===== src/rtl/event_pkg.sv =====
// ---------------------------------------------------------------------------
// event_pkg
// Shared definitions for the event path: event field widths, serial frame
// constants and the transmitter FSM state type.
// Revision: 1.0
// ---------------------------------------------------------------------------
`default_nettype none

package event_pkg;

   // Event byte layout {x, y, p, t}, x in the top bits
   localparam int X_W  = 2;
   localparam int Y_W  = 2;
   localparam int P_W  = 2;
   localparam int T_W  = 2;
   localparam int EV_W = X_W + Y_W + P_W + T_W;

   // Serial frame: start + data + parity + stop
   localparam int   DATA_BITS  = 8;
   localparam int   FRAME_BITS = 11;
   localparam logic IDLE_LEVEL = 1'b1;

   typedef enum logic [2:0] {
      ST_IDLE   = 3'd0,
      ST_START  = 3'd1,
      ST_DATA   = 3'd2,
      ST_PARITY = 3'd3,
      ST_STOP   = 3'd4
   } tx_state_t;

endpackage

`default_nettype wire


===== src/rtl/event_fifo.sv =====
// ---------------------------------------------------------------------------
// event_fifo
// Synchronous event FIFO, DEPTH entries of EV_W bits, head visible on dout.
// Ports:
//   clk, rst_n       clock, asynchronous active-low reset
//   push, din        write request and data (ignored while full)
//   pop, dout        read request (ignored while empty) and current head
//   full, empty      occupancy flags
//   level            occupancy 0..DEPTH
// Revision: 1.0
// ---------------------------------------------------------------------------
`default_nettype none

module event_fifo
   import event_pkg::*;
#(
   parameter int DEPTH = 4,
   localparam int AW   = $clog2(DEPTH),
   localparam int LW   = AW + 1
) (
   input  logic            clk,
   input  logic            rst_n,
   input  logic            push,
   input  logic [EV_W-1:0] din,
   input  logic            pop,
   output logic [EV_W-1:0] dout,
   output logic            full,
   output logic            empty,
   output logic [LW-1:0]   level
);

   logic [EV_W-1:0] mem [DEPTH];
   logic [AW-1:0]   wr_ptr;
   logic [AW-1:0]   rd_ptr;
   logic [LW-1:0]   count;
   logic            do_push;
   logic            do_pop;

   // Acceptance is judged on the pre-edge count, so a push while full is
   // rejected even if a pop happens on the same edge.
   assign full    = (count == LW'(DEPTH));
   assign empty   = (count == '0);
   assign level   = count;
   assign do_push = push & ~full;
   assign do_pop  = pop & ~empty;
   assign dout    = mem[rd_ptr];

   always_ff @(posedge clk or negedge rst_n) begin
      if (!rst_n) begin
         wr_ptr <= '0;
         rd_ptr <= '0;
         count  <= '0;
      end else begin
         if (do_push) wr_ptr <= wr_ptr + AW'(1);
         if (do_pop)  rd_ptr <= rd_ptr + AW'(1);
         case ({do_push, do_pop})
            2'b10:   count <= count + LW'(1);
            2'b01:   count <= count - LW'(1);
            default: count <= count;
         endcase
      end
   end

   // Storage needs no reset; stale entries are never visible past the pointers
   always_ff @(posedge clk) begin
      if (do_push) mem[wr_ptr] <= din;
   end

endmodule

`default_nettype wire


===== src/rtl/event_uart_tx.sv =====
// ---------------------------------------------------------------------------
// event_uart_tx
// Buffers filtered events and sends each as an 11-bit serial frame
// (start, 8 data bits LSB first, even parity, stop).
// Ports:
//   clk, rst_n   clock, asynchronous active-low reset
//   ev_data      event byte {x, y, p, t}
//   ev_valid     ev_data valid this cycle
//   ev_ready     FIFO not full
//   tx           registered serial line, idles high
//   busy         frame on the line or events queued
//   overflow     sticky: an event arrived while the FIFO was full
//   level        FIFO occupancy
// Revision: 1.0
// ---------------------------------------------------------------------------
`default_nettype none

module event_uart_tx
   import event_pkg::*;
#(
   parameter int CLKS_PER_BIT = 4,
   parameter int FIFO_DEPTH   = 4,
   localparam int LW          = $clog2(FIFO_DEPTH) + 1
) (
   input  logic            clk,
   input  logic            rst_n,
   input  logic [EV_W-1:0] ev_data,
   input  logic            ev_valid,
   output logic            ev_ready,
   output logic            tx,
   output logic            busy,
   output logic            overflow,
   output logic [LW-1:0]   level
);

   localparam logic [7:0] BIT_LAST = 8'(CLKS_PER_BIT - 1);
   localparam logic [2:0] IDX_LAST = 3'(DATA_BITS - 1);

   tx_state_t       state;
   logic [7:0]      bit_cnt;
   logic [2:0]      bit_idx;
   logic [EV_W-1:0] shreg;
   logic            parity;
   logic            tx_q;
   logic            ovf_q;

   logic            fifo_full;
   logic            fifo_empty;
   logic            fifo_pop;
   logic [EV_W-1:0] head;
   logic            bit_end;

   event_fifo #(
      .DEPTH (FIFO_DEPTH)
   ) u_fifo (
      .clk   (clk),
      .rst_n (rst_n),
      .push  (ev_valid),
      .din   (ev_data),
      .pop   (fifo_pop),
      .dout  (head),
      .full  (fifo_full),
      .empty (fifo_empty),
      .level (level)
   );

   assign bit_end  = (bit_cnt == BIT_LAST);
   // A new head is taken from IDLE at once, or at the end of a stop bit so
   // back-to-back frames have no idle gap.
   assign fifo_pop = ~fifo_empty &
                     ((state == ST_IDLE) | ((state == ST_STOP) & bit_end));

   assign ev_ready = ~fifo_full;
   assign tx       = tx_q;
   assign overflow = ovf_q;
   assign busy     = (state != ST_IDLE) | (level != '0);

   always_ff @(posedge clk or negedge rst_n) begin
      if (!rst_n) begin
         ovf_q <= 1'b0;
      end else if (ev_valid && fifo_full) begin
         ovf_q <= 1'b1;
      end
   end

   always_ff @(posedge clk or negedge rst_n) begin
      if (!rst_n) begin
         state   <= ST_IDLE;
         bit_cnt <= '0;
         bit_idx <= '0;
         shreg   <= '0;
         parity  <= 1'b0;
         tx_q    <= IDLE_LEVEL;
      end else begin
         case (state)
            ST_IDLE: begin
               bit_cnt <= '0;
               if (fifo_pop) begin
                  state  <= ST_START;
                  shreg  <= head;
                  parity <= 1'b0;
                  tx_q   <= 1'b0;
               end
            end
            ST_START: begin
               if (bit_end) begin
                  state   <= ST_DATA;
                  bit_cnt <= '0;
                  bit_idx <= '0;
                  tx_q    <= shreg[0];
                  parity  <= shreg[0];
                  shreg   <= shreg >> 1;
               end else begin
                  bit_cnt <= bit_cnt + 8'd1;
               end
            end
            ST_DATA: begin
               if (bit_end) begin
                  bit_cnt <= '0;
                  if (bit_idx == IDX_LAST) begin
                     // parity has accumulated every data bit driven so far
                     state <= ST_PARITY;
                     tx_q  <= parity;
                  end else begin
                     bit_idx <= bit_idx + 3'd1;
                     tx_q    <= shreg[0];
                     parity  <= parity ^ shreg[0];
                     shreg   <= shreg >> 1;
                  end
               end else begin
                  bit_cnt <= bit_cnt + 8'd1;
               end
            end
            ST_PARITY: begin
               if (bit_end) begin
                  state   <= ST_STOP;
                  bit_cnt <= '0;
                  tx_q    <= IDLE_LEVEL;
               end else begin
                  bit_cnt <= bit_cnt + 8'd1;
               end
            end
            ST_STOP: begin
               if (bit_end) begin
                  bit_cnt <= '0;
                  if (fifo_pop) begin
                     state  <= ST_START;
                     shreg  <= head;
                     parity <= 1'b0;
                     tx_q   <= 1'b0;
                  end else begin
                     state <= ST_IDLE;
                     tx_q  <= IDLE_LEVEL;
                  end
               end else begin
                  bit_cnt <= bit_cnt + 8'd1;
               end
            end
            default: begin
               state   <= ST_IDLE;
               bit_cnt <= '0;
               tx_q    <= IDLE_LEVEL;
            end
         endcase
      end
   end

endmodule

`default_nettype wire


===== config.mk =====
export PLATFORM = asap7
export DESIGN_NAME = event_uart_tx
export DESIGN_NICKNAME = d
export VERILOG_FILES = /design/src/rtl/event_pkg.sv /design/src/rtl/event_fifo.sv /design/src/rtl/event_uart_tx.sv
export SDC_FILE = /design/constraint.sdc
export NUM_CORES = 1
export LEC_CHECK = 0
export BUFFER_PORTS_ARGS = -buffer_cell BUFx2_ASAP7_75t_R
export CORE_MARGIN = 1.2
export CORE_UTILIZATION = 55
export CORNER = BC
export CTS_CLUSTER_SIZE = 8
export DETAILED_ROUTE_END_ITERATION = 12
export HOLD_SLACK_MARGIN = 6.0
export PLACE_DENSITY = 0.71
export SYNTH_ARGS = -nofsm -noshare
export SYNTH_HDL_FRONTEND = slang
export SYNTH_HIERARCHICAL = 1
export SYNTH_MINIMUM_KEEP_SIZE = 0
export SYNTH_SLANG_ARGS = --single-unit

===== constraint.sdc =====
# times in ps, capacitances in fF
create_clock -name clk -period 330 [get_ports clk]
set_input_delay 66 -clock clk [delete_from_list [all_inputs] [get_ports clk]]
set_output_delay 66 -clock clk [all_outputs]
set_load 2 [all_outputs]

# Word level (Yosys, flattened, before mapping)
# Memory sizes are Yosys's and may differ from the RTL's.
# Index checks and enable logic that the tools add are counted.
dict set report totals {
  ff_bits 32
  latch_bits 0
  mem_bits_rw 32
  mem_bits_ro 0
  inputBits 11
  wordCells 91
  memories 1
}
dict set report op_classes {
  n_addsub 6
  mul 0
  div 0
  magnitude_cmp 0
  n_eq_ne 16
  n_shift 0
  muxes 36
  n_bitwise 9
  n_reduce_logical 13
}
# memory words width rd rd_ports_with_merged_regs write_ports line
set mem_list {}
lappend mem_list {u_fifo.mem 4 8 1 0 1 event_fifo.sv:32} ;# logic [EV_W-1:0] mem [DEPTH];
# cell count
set op_table {}
lappend op_table {{8-bit two-way mux} 7}
lappend op_table {{8-bit one-hot mux with 4 select lines} 1}
lappend op_table {{3-bit two-way mux} 9}
lappend op_table {{3-bit one-hot mux with 5 select lines} 1}
lappend op_table {{1-bit two-way mux} 14}
lappend op_table {{2-bit inequality test, second input constant} 6}
lappend op_table {{3-bit one-hot mux with 2 select lines} 2}
lappend op_table {{5-bit AND reduction} 2}
lappend op_table {{3-bit == test, second input constant} 3}
lappend op_table {{8-bit by 1-bit adder with 8-bit output, second input constant} 1}
lappend op_table {{8-bit by 2-bit == test with 1-bit output, second input constant} 1}
lappend op_table {{3-bit by 1-bit adder with 3-bit output, second input constant} 2}
lappend op_table {{3-bit by 2-bit == test with 1-bit output, second input constant} 2}
lappend op_table {{3-bit zero test} 2}
lappend op_table {{6-bit AND reduction} 1}
lappend op_table {{3-bit nonzero test} 2}
lappend op_table {{1-bit one-hot mux with 5 select lines} 1}
lappend op_table {{2-bit by 1-bit adder with 2-bit output, second input constant} 2}
lappend op_table {{1-bit AND} 4}
lappend op_table {{1-bit one-hot mux with 4 select lines} 1}
lappend op_table {{4-bit AND reduction} 1}
lappend op_table {{2-bit nonzero test} 2}
lappend op_table {{4-bit nonzero test} 1}
lappend op_table {{4-bit OR reduction} 1}
lappend op_table {{other kinds (9)} 11}

# Longest topological paths before layout
# Gate-level depths: netlist of the first run.
dict set report depth {
  word_depth 7
  ltp_mapped 9
  mapped_depth_nobuf 7
}

# Modules after synthesis
# The synthesis of the first run kept the hierarchy.
# module n_inst cells_per_inst area_per_inst_um2 seq_area_each_um2
set modules_own_cells {}
lappend modules_own_cells {event_fifo 1 213 28.373 11.985}
lappend modules_own_cells {event_uart_tx 1 166 24.057 9.477}

# Worst setup path before layout of the first run
# Ideal clock, no wire load.
dict set report synth_path {
  kind {reg2reg}
  from {register u_fifo.count[1] (netlist: u_fifo/level[1])}
  to {register u_fifo.count[1] (netlist: u_fifo/level[1])}
  setup_ps 5.7
  t_arrival_ps 214.2
  t_required_ps 324.3
  path_slack_ps 110.2
  stages_incl_launch_ff 10
  n_path_buf 2
  cell_sequence {DFFASRHQNx1 -> BUFx6f -> AND3x1 -> BUFx2 -> INVx1 -> AND3x1 -> INVx1 -> OR3x1 -> OA211x2 -> OR3x1}
}
dict set report synth_between {
  elab_chain_len 6
  elab_cells_between_ends 13
  classes_between {add/sub: 2; eq/ne: 3; mux: 1; bitwise: 5; reduce/logical: 2}
}
# item line
set synth_lines {}
lappend synth_lines {{from (decl)} event_fifo.sv:35} ;# logic [LW-1:0] count;
lappend synth_lines {{from (signal assigned)} event_fifo.sv:57} ;# 2'b10: count <= count + LW'(1);
lappend synth_lines {{from (signal assigned)} event_fifo.sv:58} ;# 2'b01: count <= count - LW'(1);
lappend synth_lines {{from (signal assigned)} event_fifo.sv:59} ;# default: count <= count;
lappend synth_lines {{3-bit zero test *} event_fifo.sv:42} ;# assign empty = (count == '0);
lappend synth_lines {{net fifo_empty} event_uart_tx.sv:48} ;# logic fifo_empty;
lappend synth_lines {{1-bit inverter *} event_uart_tx.sv:70} ;# assign fifo_pop = ~fifo_empty &
lappend synth_lines {{1-bit AND *} event_uart_tx.sv:70}
lappend synth_lines {{net fifo_pop} event_uart_tx.sv:49} ;# logic fifo_pop;
lappend synth_lines {{1-bit AND *} event_fifo.sv:45} ;# assign do_pop = pop & ~empty;
lappend synth_lines {{2-bit by 1-bit == test with 1-bit output / 2-bit == test (equally long branches)} event_fifo.sv:56} ;# case ({do_push, do_pop})
lappend synth_lines {{3-bit one-hot mux with 2 select lines / 2-bit nonzero test (equally long branches)} n/a}
# Mark *: on every way through the listed nets, which the timed path passes. The rest lies on a longest branch.
# A chain may end at the register's enable or synchronous reset.

# Worst setup path after layout of the first run
dict set report layout_path {
  from {register state[2]}
  to {output port busy}
}
dict set report layout_between {
  elab_chain_len 2
}
# item line
set layout_lines {}
lappend layout_lines {{from (decl)} event_uart_tx.sv:39} ;# tx_state_t state;
lappend layout_lines {{from (signal assigned)} event_uart_tx.sv:88} ;# state <= ST_IDLE;
lappend layout_lines {{from (signal assigned)} event_uart_tx.sv:99} ;# state <= ST_START;
lappend layout_lines {{from (signal assigned)} event_uart_tx.sv:107} ;# state <= ST_DATA;
lappend layout_lines {{3-bit nonzero test} event_uart_tx.sv:76} ;# assign busy = (state != ST_IDLE) | (level != '0);
lappend layout_lines {{1-bit OR} event_uart_tx.sv:76}
lappend layout_lines {{to (decl)} event_uart_tx.sv:31} ;# output logic busy,
# No other way between the ends.

==> results by group, run 1 <==
Critical path
  – CP arrival: roughly 220 ps
  – Worst Path Max Fanout: 19
  – Critical path class: flip-flop to output port
  – CP Data Required Time: between 200 and 300 ps
  – Endpoint class of the critical path: output port
  – CP peak stage delay: a little under 90 ps
  – Crit-path slowest cell: DFFASRHQNx1
  – CP Cell Sequence: INVx3, OR5x1, BUFx2
  – CP Launch Type: flip-flop

STA
  – Setup TNS: 0 ps
  – Pins Over Slew Limit: 0
  – Slew margin rel.: approximately 66%
  – Worst Tran Pin Value: between 100 and 150 ps
  – Hold Vio Cnt, Final: 0
  – Hold_ws: ~31 ps
  – RSZ-0062 raised after global routing: no
  – Fin crit share: a little under nine tenths
  – Clock skew: approximately 5.3 ps
  – Minimum clock period: between 200 and 300 ps
  – Setup ws final: between 40 and 50 ps
  – Max frequency: 3.522 GHz
  – Finish-stage setup viols: 0

Synthesis
  – Cell area after synthesis: between 50 and 60 sq um
  – Synth warn: 33
  – Register area share after synthesis: between 40 and 50%
  – Synthesized instance count: between 300 and 400
  – Post-synth cell types: 45
  – Post-synthesis async set-or-reset flop share: 50.00%
  – Synth Register Bits: 64
  – Post-synth top flop: DFFHQNx1
  – Syn_area_per_cell: 0.1383 sq um

Finish
  – Diodes inserted: 0
  – Share of post-route cells with drive strength above 1: roughly a third
  – Area Growth Syn to Fin: 5.756%
  – Most common cell after layout, fill and taps aside: NAND2x1
  – Fill cell count: roughly 470
  – Final-stage net count: between 400 and 500
  – Most frequent cells in the layout: NAND2x1, INVx1, AO21x1
  – Final cell count without fillers: between 400 and 500
  – Design area: 55.45 sq um

GRT
  – First-pass GRT wire length: ~1.4 mm
  – Largest net degree at the start of global routing: 35
  – Vias in the first global route: 3067
  – Total gr overflow: 0
  – GRT Total Usage: under 10%

Floorplanning
  – DIE WIDTH: roughly 12 um
  – # IOs: 18
  – Die ar.: around 150 sq um
  – Core ar.: 91.85 sq um
  – Core Rows: 35
  – Initial Utilization: a little under three fifths
  – DIE HEIGHT: roughly 12 um

CTS
  – Clock buffer count from CTS: 9
  – Clock Path Buffers: 2
  – CTS tree: done
  – CTS H-tree lvls: 3
  – Setup bufs post-CTS: 0
  – Clock Sinks: 64
  – Clock slew at reported path FFs: between 20 and 30 ps
  – Post-cts resize count: 0
  – Hold-fix buffers at CTS: 0
  – Worst skew pair latency: around 48 ps
  – Root Driver: BUFx2

Detailed routing
  – Starting DRT DRC Count: ~120
  – Post-route ant nets: 0
  – Drt first pass iters: 4
  – Final WL: around 830 um
  – Total number of vias: between 3000 and 4000
  – Wirelength per Cell: between 1.5 and 2 um
  – Vias per cell: 6.901
  – Remaining DRCs: 0

Power
  – Worst vdd ir: roughly 0.0080 V
  – Total power per unit cell area: approximately 32000 mW/mm^2
  – Static Leak: 0.02942 uW

Place
  – IO Port Bufs: 17
  – Placer Congestion: around 0.6
  – Placed cell count: 471
  – Placed cell area: about 54 sq um
  – Detailed Place HPWL: between 500 and 600 um
  – Place WS: between 80 and 90 ps

Status
  – Status: finished clean

Job
  – Maxcap violations: 0

Worst hold path
  – Hold WC Path Type: input pin to asynchronous set/reset pin
==> report_power, final <==
| group | switching, uW | internal [uW] | leakage, uW | total [uW] |
|---|---|---|---|---|
| combinational | 420 | 498 | 0.0200 | 919 |
| clock | 122 | 69.4 | 0.00101 | 191 |
| sequential | 158 | 508 | 0.00845 | 666 |
| total | 700 | 1080 | 0.0294 | 1780 |
==> worst max-delay path: cells and delay by family (launching register included) <==
family | cells | cell delay [ps]
DFF | 1 | 88
buffers and inverters | 2 | 46
and+or+nand+nor | 1 | 35
==> stage by stage <==
stage | power (uW) | utilization (%)
floorplan | 1569 | -
global placement | 1587 | 58.83
detailed placement | 1592 | 58.83
CTS | 1777 | 60.37
global route | 1842 | 60.37
finish | 1776 | 60.37
==> layer usage <==
layer / wire length, um / global-route usage (%)
M2: 354 / 17.03
M3: 398 / 13.65
M4: 57 / 1.899
M5: 23 / 2.537
M6: 0 / 0
M7: 0 / 0
==> registers in the layout (all words and copies together) (netlist names) <==
name	flops
bit_cnt	8
bit_idx	3
u_fifo/level	3
state	3
tx	1
u_fifo/wr_ptr	2
overflow	1
u_fifo/mem	32
u_fifo/rd_ptr	2
parity	1
shreg	8
==> synthesized netlist by cell type (all sizes together), types with 2 or more instances <==
master | number | area share (%)
OR4 | 3 | 0.61
OAI21 | 7 | 1.6
BUF | 26 | 5.9
AND3 | 19 | 3.4
OR5 | 2 | 0.44
NOR2 | 13 | 2.2
AO32 | 5 | 1.1
OR2 | 3 | 0.50
AND4 | 8 | 1.6
AO221 | 2 | 0.58
OR3 | 15 | 2.5
NAND2 | 42 | 7.3
DFFHQN | 32 | 18
AO21 | 37 | 6.2
OA211 | 13 | 2.9
XNOR2 | 6 | 1.8
AO22 | 4 | 1.0
OA21 | 34 | 6.6
XOR2 | 4 | 1.2
AND2 | 13 | 2.2
DFFASRHQN | 32 | 23
AO222 | 7 | 2.3
INV | 41 | 3.6
NOR3 | 2 | 0.86
TIEHI | 2 | 0.17
AOI22 | 2 | 0.56
==> cell type report <==
| type | count | area [sq um] | area share, % |
|---|---|---|---|
| inverters | 41 | 1.895 | 3.418 |
| repair buffers | 18 | 1.327 | 2.393 |
| flip-flops and latches | 64 | 21.46 | 38.71 |
| tie cells | 32 | 1.400 | 2.524 |
| clock buffers | 10 | 0.8894 | 1.604 |
| clock inverters | 6 | 0.5249 | 0.9466 |
| multi-input cells | 246 | 25.91 | 46.73 |
| well taps | 70 | 2.041 | 3.681 |
==> kinds of logic after synthesis <==
kind of cell,Yosys count,share of synthesized area (%)
XOR/XNOR,10,3.059
flip-flops,64,40.93
buffers and inverters,67,9.483
other,2,0.1669
AND/OR/NAND/NOR,121,21.86
AO/OA/AOI/OAI,115,24.50
==> worst paths after layout <==
check,slack [ps],depth (start not counted),endpoint,from
max in group asynchronous,254,1,tx,rst_n
min in group clk,34,2,u_fifo/mem[3][0],ev_data[0]
min,31,1,bit_cnt[0],rst_n
min reg2reg,39,1,shreg[3],shreg[3]
max,46,3,busy,state[2]
max reg2reg,85,4,shreg[4],state[2]
Power figures use the tool's default switching activity.
==> run 2: changes to the inputs <==
clock period = 270 ps   (was 330 ps; I/O delays follow)
==> run 2 against run 1 <==
Net effect: final area increased by 3.4%; final cell count rose by 1.6%; die area unchanged; worst setup slack got worse by 18 ps; clock skew shrank 0.86 ps; via count rose by 2.7%; critical path depth unchanged; combinational power increased by 29%; hold slack worse by 13 ps; core utilization grew 2.0 points; critical path type unchanged; largest cell class unchanged.
==> results by group, run 2 (synthesis results as in run 1) <==
Finish
  – Max FFs per register: 32 (unchanged)
  – Design area: 57.31 sq um (was 55.45 sq um)
  – Final-stage net count: 431 (was 423)
  – Most common cell after layout, fill and taps aside: NAND2x1 (unchanged)
  – Diodes inserted: 0 (unchanged)
  – Top flop regs: u_fifo/mem x32, bit_cnt x8, shreg x8 (unchanged)
  – Share of post-route cells with drive strength above 1: 32.71% (was 31.41%)
  – Area Growth Syn to Fin: 9.315% (was 5.756%)
  – Fill cell count: 487 (was 466)
  – Largest register by flop count: u_fifo/mem (unchanged)
  – Final cell count without fillers: 495 (was 487)
  – Most frequent cells in the layout: NAND2x1, INVx1, AO21x1 (unchanged)

STA
  – Hold_ws: 17.79 ps (was 31.09 ps)
  – Clock skew: 4.416 ps (was 5.273 ps)
  – Fin crit share: 89.45%
  – Hold Vio Cnt, Final: 0 (unchanged)
  – Minimum clock period: 241.5 ps
  – Worst Tran Pin Value: 109.0 ps (was 108.8 ps)
  – Max frequency: 4.140 GHz
  – Slew margin rel.: 65.94% (was 66.00%)
  – Setup TNS: 0 ps (unchanged)
  – Pins Over Slew Limit: 0 (unchanged)
  – RSZ-0062 raised after global routing: no (unchanged)
  – Finish-stage setup viols: 0 (unchanged)

Critical path
  – Critical path class: flip-flop to output port (unchanged)
  – CP Cell Sequence: INVx3, OR5x1, BUFx2 (unchanged)
  – CP Data Required Time: 216 ps (was 264 ps)
  – CP Launch Type: flip-flop (unchanged)
  – Worst Path Buf+Inv: 2 (unchanged)
  – Crit-path slowest cell: DFFASRHQNx1 (unchanged)
  – Worst Setup SP: state[2] (unchanged)
  – Worst Path Max Fanout: 13 (was 19)
  – Delay-heaviest family, CP: flip-flops (unchanged)
  – CP arrival: 188 ps (was 218 ps)
  – FF-to-FF Start: bit_cnt[3] (was state[2])
  – Endpoint class of the critical path: output port (unchanged)
  – CP peak stage delay: 68 ps (was 88 ps)

GRT
  – M4 Track Usage GR: 1.632% (was 1.899%)
  – GR Util M2: 17.04% (was 17.03%)
  – GRT M3 Usage: 14.41% (was 13.65%)
  – GRT busiest layer: M2 (unchanged)
  – Total gr overflow: 0 (unchanged)
  – Largest net degree at the start of global routing: 35 (unchanged)
  – First-pass GRT wire length: 1.447 mm (was 1.415 mm)
  – GRT Total Usage: 7.332% (was 7.161%)
  – Vias in the first global route: 3154 (was 3067)

Floorplanning
  – DIE WIDTH: 12.16 um (unchanged)
  – Core Rows: 35 (unchanged)
  – # IOs: 18 (unchanged)
  – DIE HEIGHT: 12.16 um (unchanged)
  – Core ar.: 91.85 sq um (unchanged)
  – Die ar.: 147.9 sq um (unchanged)
  – Initial Utilization: 57.08% (unchanged)

Detailed routing
  – Wirelength per Cell: 1.719 um (was 1.713 um)
  – Starting DRT DRC Count: 128 (was 123)
  – Remaining DRCs: 0 (unchanged)
  – Vias per cell: 6.976 (was 6.901)
  – Post-route ant nets: 0 (unchanged)
  – Total number of vias: 3453 (was 3361)
  – Drt first pass iters: 4 (unchanged)
  – Final WL: 851 um (was 834 um)

CTS
  – Hold-fix buffers at CTS: 0 (unchanged)
  – CTS tree: done (unchanged)
  – Setup bufs post-CTS: 0 (unchanged)
  – Clock slew at reported path FFs: 29 ps (about the same)
  – Clock buffer count from CTS: 9 (unchanged)
  – CTS H-tree lvls: 3 (unchanged)
  – Clock Sinks: 64 (unchanged)
  – Clock Path Buffers: 2 (unchanged)
  – Post-cts resize count: 0 (unchanged)
  – Root Driver: BUFx2 (unchanged)
  – Worst skew pair latency: 47 ps (was 48 ps)

Status
  – Status: finished clean (unchanged)

Power
  – Static Leak: 0.03125 uW (was 0.02942 uW)
  – Worst vdd ir: 0.009595 V (was 0.008019 V)
  – Total power per unit cell area: 40530 mW/mm^2 (was 32030 mW/mm^2)

Worst hold path
  – Hold WC Path Type: input pin to asynchronous set/reset pin (unchanged)

Place
  – Placer Congestion: 0.5708 (was 0.5905)
  – Placed cell count: 479 (was 471)
  – Placed cell area: 54.73 sq um (was 54.03 sq um)
  – IO Port Bufs: 17 (unchanged)
  – Detailed Place HPWL: 590.1 um (was 576.5 um)

Job
  – Maxcap violations: 0 (unchanged)
run 2: routing by layer:
layer	part of all wire, %	wire [um]
M6	0	0
M7	0	0
M5	2.9	25
M2	41	351
M3	48	411
M4	7.4	63
run 2: final cells by class:
| type | instances | area (sq um) | area share (%) |
|---|---|---|---|
| Sequential cell | 64 | 21.46 | 37.45 |
| Tap cell | 70 | 2.041 | 3.561 |
| Clock buffer | 12 | 1.968 | 3.434 |
| Inverter | 41 | 1.895 | 3.307 |
| Clock inverter | 4 | 0.6124 | 1.068 |
| Multi-Input combinational cell | 246 | 25.91 | 45.20 |
| Timing Repair Buffer | 26 | 2.027 | 3.536 |
| Tie cell | 32 | 1.400 | 2.442 |
run 2: final timing paths:
kind / end / slack (ps) / cells after the start
max: busy / 28 / 3
min: bit_cnt[4] / 18 / 1
max reg2reg: u_fifo/level[1] / 38 / 7
min reg2reg: tx / 39 / 1
max in group asynchronous: tx / 204 / 1
min in group clk: u_fifo/mem[3][3] / 21 / 2
run 2: worst reg2reg max path, delay by kind of cell (launching register included):
family | cells | stage delay, ps
AND/OR/NAND/NOR | 4 | 107
buffers and inverters | 1 | 21
AO/OA/AOI/OAI | 2 | 47
flip-flops | 1 | 53
run 2: per-stage QoR:
stage / setup WS (ps) / utilization (%) / power, uW
detailed placement: 44.70 / 59.59 / 1972
finish: 28.48 / 62.40 / 2323
CTS: 28.10 / 62.40 / 2326
floorplan: 50.17 / - / 1917
global placement: 47.28 / 59.59 / 1963
global route: 19.53 / 62.40 / 2405
run 2: report_power, final:
group	internal (uW)	leakage, uW	switching (uW)	total, uW
clock	205	0.00208	156	360
sequential	620	0.00845	148	768
combinational	627	0.0207	567	1190
==> run 3: changes to the inputs <==
clock period = 311 ps   (was 270 ps; I/O delays follow)
==> run 3 against run 2 <==
Net effect: critical path depth unchanged; clock skew up 0.16 ps; sequential share of layout area up 1.0 points; final cell count down 1.2%; core utilization down 1.7 points; worst setup slack better by 20 ps; first-iteration DRC count up 15%; sequential power down 8.9%; die area unchanged.
==> results by group, run 3 (synthesis results as in run 1) <==
Status
  – Status: finished clean (unchanged)

Critical path
  – CP arrival: 201 ps (was 188 ps)
  – CP Launch Type: flip-flop (unchanged)
  – Critical path class: flip-flop to output port (unchanged)
  – Crit-path slowest cell: DFFASRHQNx1 (unchanged)
  – Worst Path Max Fanout: 16 (was 13)
  – CP Data Required Time: 249 ps (was 216 ps)
  – CP peak stage delay: 88 ps (was 68 ps)
  – CP Cell Sequence: NAND2x1, OR5x1, BUFx2 (was INVx3, OR5x1, BUFx2)
  – Endpoint class of the critical path: output port (unchanged)

STA
  – Pins Over Slew Limit: 0 (unchanged)
  – Fin crit share: 84.51%
  – Clock skew: 4.581 ps (was 4.416 ps)
  – RSZ-0062 raised after global routing: no (unchanged)
  – Setup TNS: 0 ps (unchanged)
  – Minimum clock period: around 260 ps
  – Finish-stage setup viols: 0 (unchanged)
  – Hold_ws: 28.47 ps (was 17.79 ps)
  – Slew margin rel.: 65.45% (was 65.94%)
  – Hold Vio Cnt, Final: 0 (unchanged)
  – Worst Tran Pin Value: 110.6 ps (was 109.0 ps)
  – Max frequency: ~3.8 GHz

CTS
  – Clock buffer count from CTS: 9 (unchanged)
  – Hold-fix buffers at CTS: 0 (unchanged)
  – CTS H-tree lvls: 3 (unchanged)
  – CTS tree: done (unchanged)
  – Clock slew at reported path FFs: 29 ps (about the same)
  – Worst skew pair latency: 47 ps (about the same)
  – Root Driver: BUFx2 (unchanged)
  – Clock Path Buffers: 2 (unchanged)
  – Clock Sinks: 64 (unchanged)
  – Setup bufs post-CTS: 0 (unchanged)
  – Post-cts resize count: 0 (unchanged)

Power
  – Power Total: 1876 uW (was 2323 uW)
  – Static Leak: 0.02956 uW (was 0.03125 uW)
  – Clock share of power: 10.3% (was 15.5%)
  – Total power per unit cell area: 33640 mW/mm^2 (was 40530 mW/mm^2)
  – Internal Dissipation: 1127 uW (was 1452 uW)
  – Combinational share of power: 52.4% (was 51.4%)
  – Sw Pwr: 748.8 uW (was 870.3 uW)
  – Worst vdd ir: 0.009251 V (was 0.009595 V)
  – Switching Fraction: 39.92% (was 37.47%)
  – Sequential power share: 37.3% (was 33.1%)

Floorplanning
  – DIE HEIGHT: 12.16 um (unchanged)
  – # IOs: 18 (unchanged)
  – Core Rows: 35 (unchanged)
  – Initial Utilization: 57.08% (unchanged)
  – DIE WIDTH: 12.16 um (unchanged)
  – Die ar.: 147.9 sq um (unchanged)
  – Core ar.: 91.85 sq um (unchanged)

Place
  – IO Port Bufs: 17 (unchanged)
  – Detailed Place HPWL: 583.2 um (was 590.1 um)
  – Placer Congestion: 0.5667 (was 0.5708)

Finish
  – Fill cell count: 505 (was 487)
  – Most frequent cells in the layout: NAND2x1, INVx1, AO21x1 (unchanged)
  – Top flop regs: u_fifo/mem x32, bit_cnt x8, shreg x8 (unchanged)
  – Area Growth Syn to Fin: 6.340% (was 9.315%)
  – Largest register by flop count: u_fifo/mem (unchanged)
  – Share of post-route cells with drive strength above 1: 31.74% (was 32.71%)
  – Diodes inserted: 0 (unchanged)
  – Most common cell after layout, fill and taps aside: NAND2x1 (unchanged)
  – Post-layout util: 60.70% (was 62.40%)
  – Final-stage net count: 425 (was 431)
  – Max FFs per register: 32 (unchanged)

Detailed routing
  – Total number of vias: 3385 (was 3453)
  – Max Used Layer: M5 (unchanged)
  – Vias per cell: 6.922 (was 6.976)
  – Wl on M2: 354 um (was 351 um)
  – Final WL: 835 um (was 851 um)
  – Remaining DRCs: 0 (unchanged)
  – M4 wire length: 58 um (was 63 um)
  – Drt first pass iters: 4 (unchanged)
  – Post-route ant nets: 0 (unchanged)
  – Starting DRT DRC Count: 147 (was 128)
  – Wirelength per Cell: 1.708 um (was 1.719 um)
  – WL M3: 397 um (was 411 um)

GRT
  – Largest net degree at the start of global routing: 35 (unchanged)
  – GRT Total Usage: 7.240% (was 7.332%)
  – Total gr overflow: 0 (unchanged)
  – First-pass GRT wire length: 1.436 mm (was 1.447 mm)
  – Vias in the first global route: 3110 (was 3154)

Worst hold path
  – Hold WC Path Type: input pin to asynchronous set/reset pin (unchanged)

Job
  – Maxcap violations: 0 (unchanged)
[run 3: power groups by stage]
| stage | Clock (uW) | Sequential [uW] | Combinational (uW) |
|---|---|---|---|
| 2_1_floorplan | 0 | 648 | 1020 |
| 3_3_place_gp | 0 | 710 | 976 |
| 3_5_place_dp | 0 | 711 | 981 |
| 4_1_cts | 194 | 701 | 983 |
| 5_1_grt | 204 | 712 | 1030 |
| 6_report | 193 | 700 | 983 |
[run 3: layout make-up]
type | instances | area (sq um) | area share [%]
multi-input cells | 246 | 25.91 | 46.47
flip-flops and latches | 64 | 21.46 | 38.49
inverters | 41 | 1.895 | 3.400
well taps | 70 | 2.041 | 3.661
repair buffers | 20 | 1.502 | 2.694
tie cells | 32 | 1.400 | 2.510
clock buffers | 9 | 0.6561 | 1.177
clock inverters | 7 | 0.8894 | 1.595
[run 3: critical path: cells and delay by family, from the launching register on]
family                 cells  cell delay, ps
flip-flops                 1              88
buffers and inverters      1              16
AND/OR/NAND/NOR            2              48
[run 3: layer usage]
layer  vias to the layer above  global-route usage, %
M1                        1346                      -
M2                        1841                  17.50
M3                         171                  13.63
M4                          27                  2.140
M5                           0                  2.288
M6                           0                      0
M7                           -                      0
[run 3: worst paths after layout]
path / startpoint / cells after the start / end / slack [ps]
min in group clk: ev_data[3] / 2 / u_fifo/mem[3][3] / 29
max in group asynchronous: rst_n / 1 / tx / 237
min reg2reg: shreg[3] / 1 / shreg[3] / 39
max: state[0] / 3 / busy / 48
min: rst_n / 1 / bit_cnt[0] / 28
max reg2reg: u_fifo/level[0] / 7 / u_fifo/level[1] / 67
[run 3: through the flow]
| stage | setup slack [ps] | cells | area (sq um) |
|---|---|---|---|
| final | 48.17 | 489 | 55.75 |
| after floorplan | 91.17 | 409 | 53.74 |
| after CTS | 47.86 | 489 | 55.75 |
| after global routing | 37.00 | 489 | 55.75 |
| after detailed placement | 72.90 | 473 | 54.21 |
| after global placement | 77.35 | 473 | 54.21 |
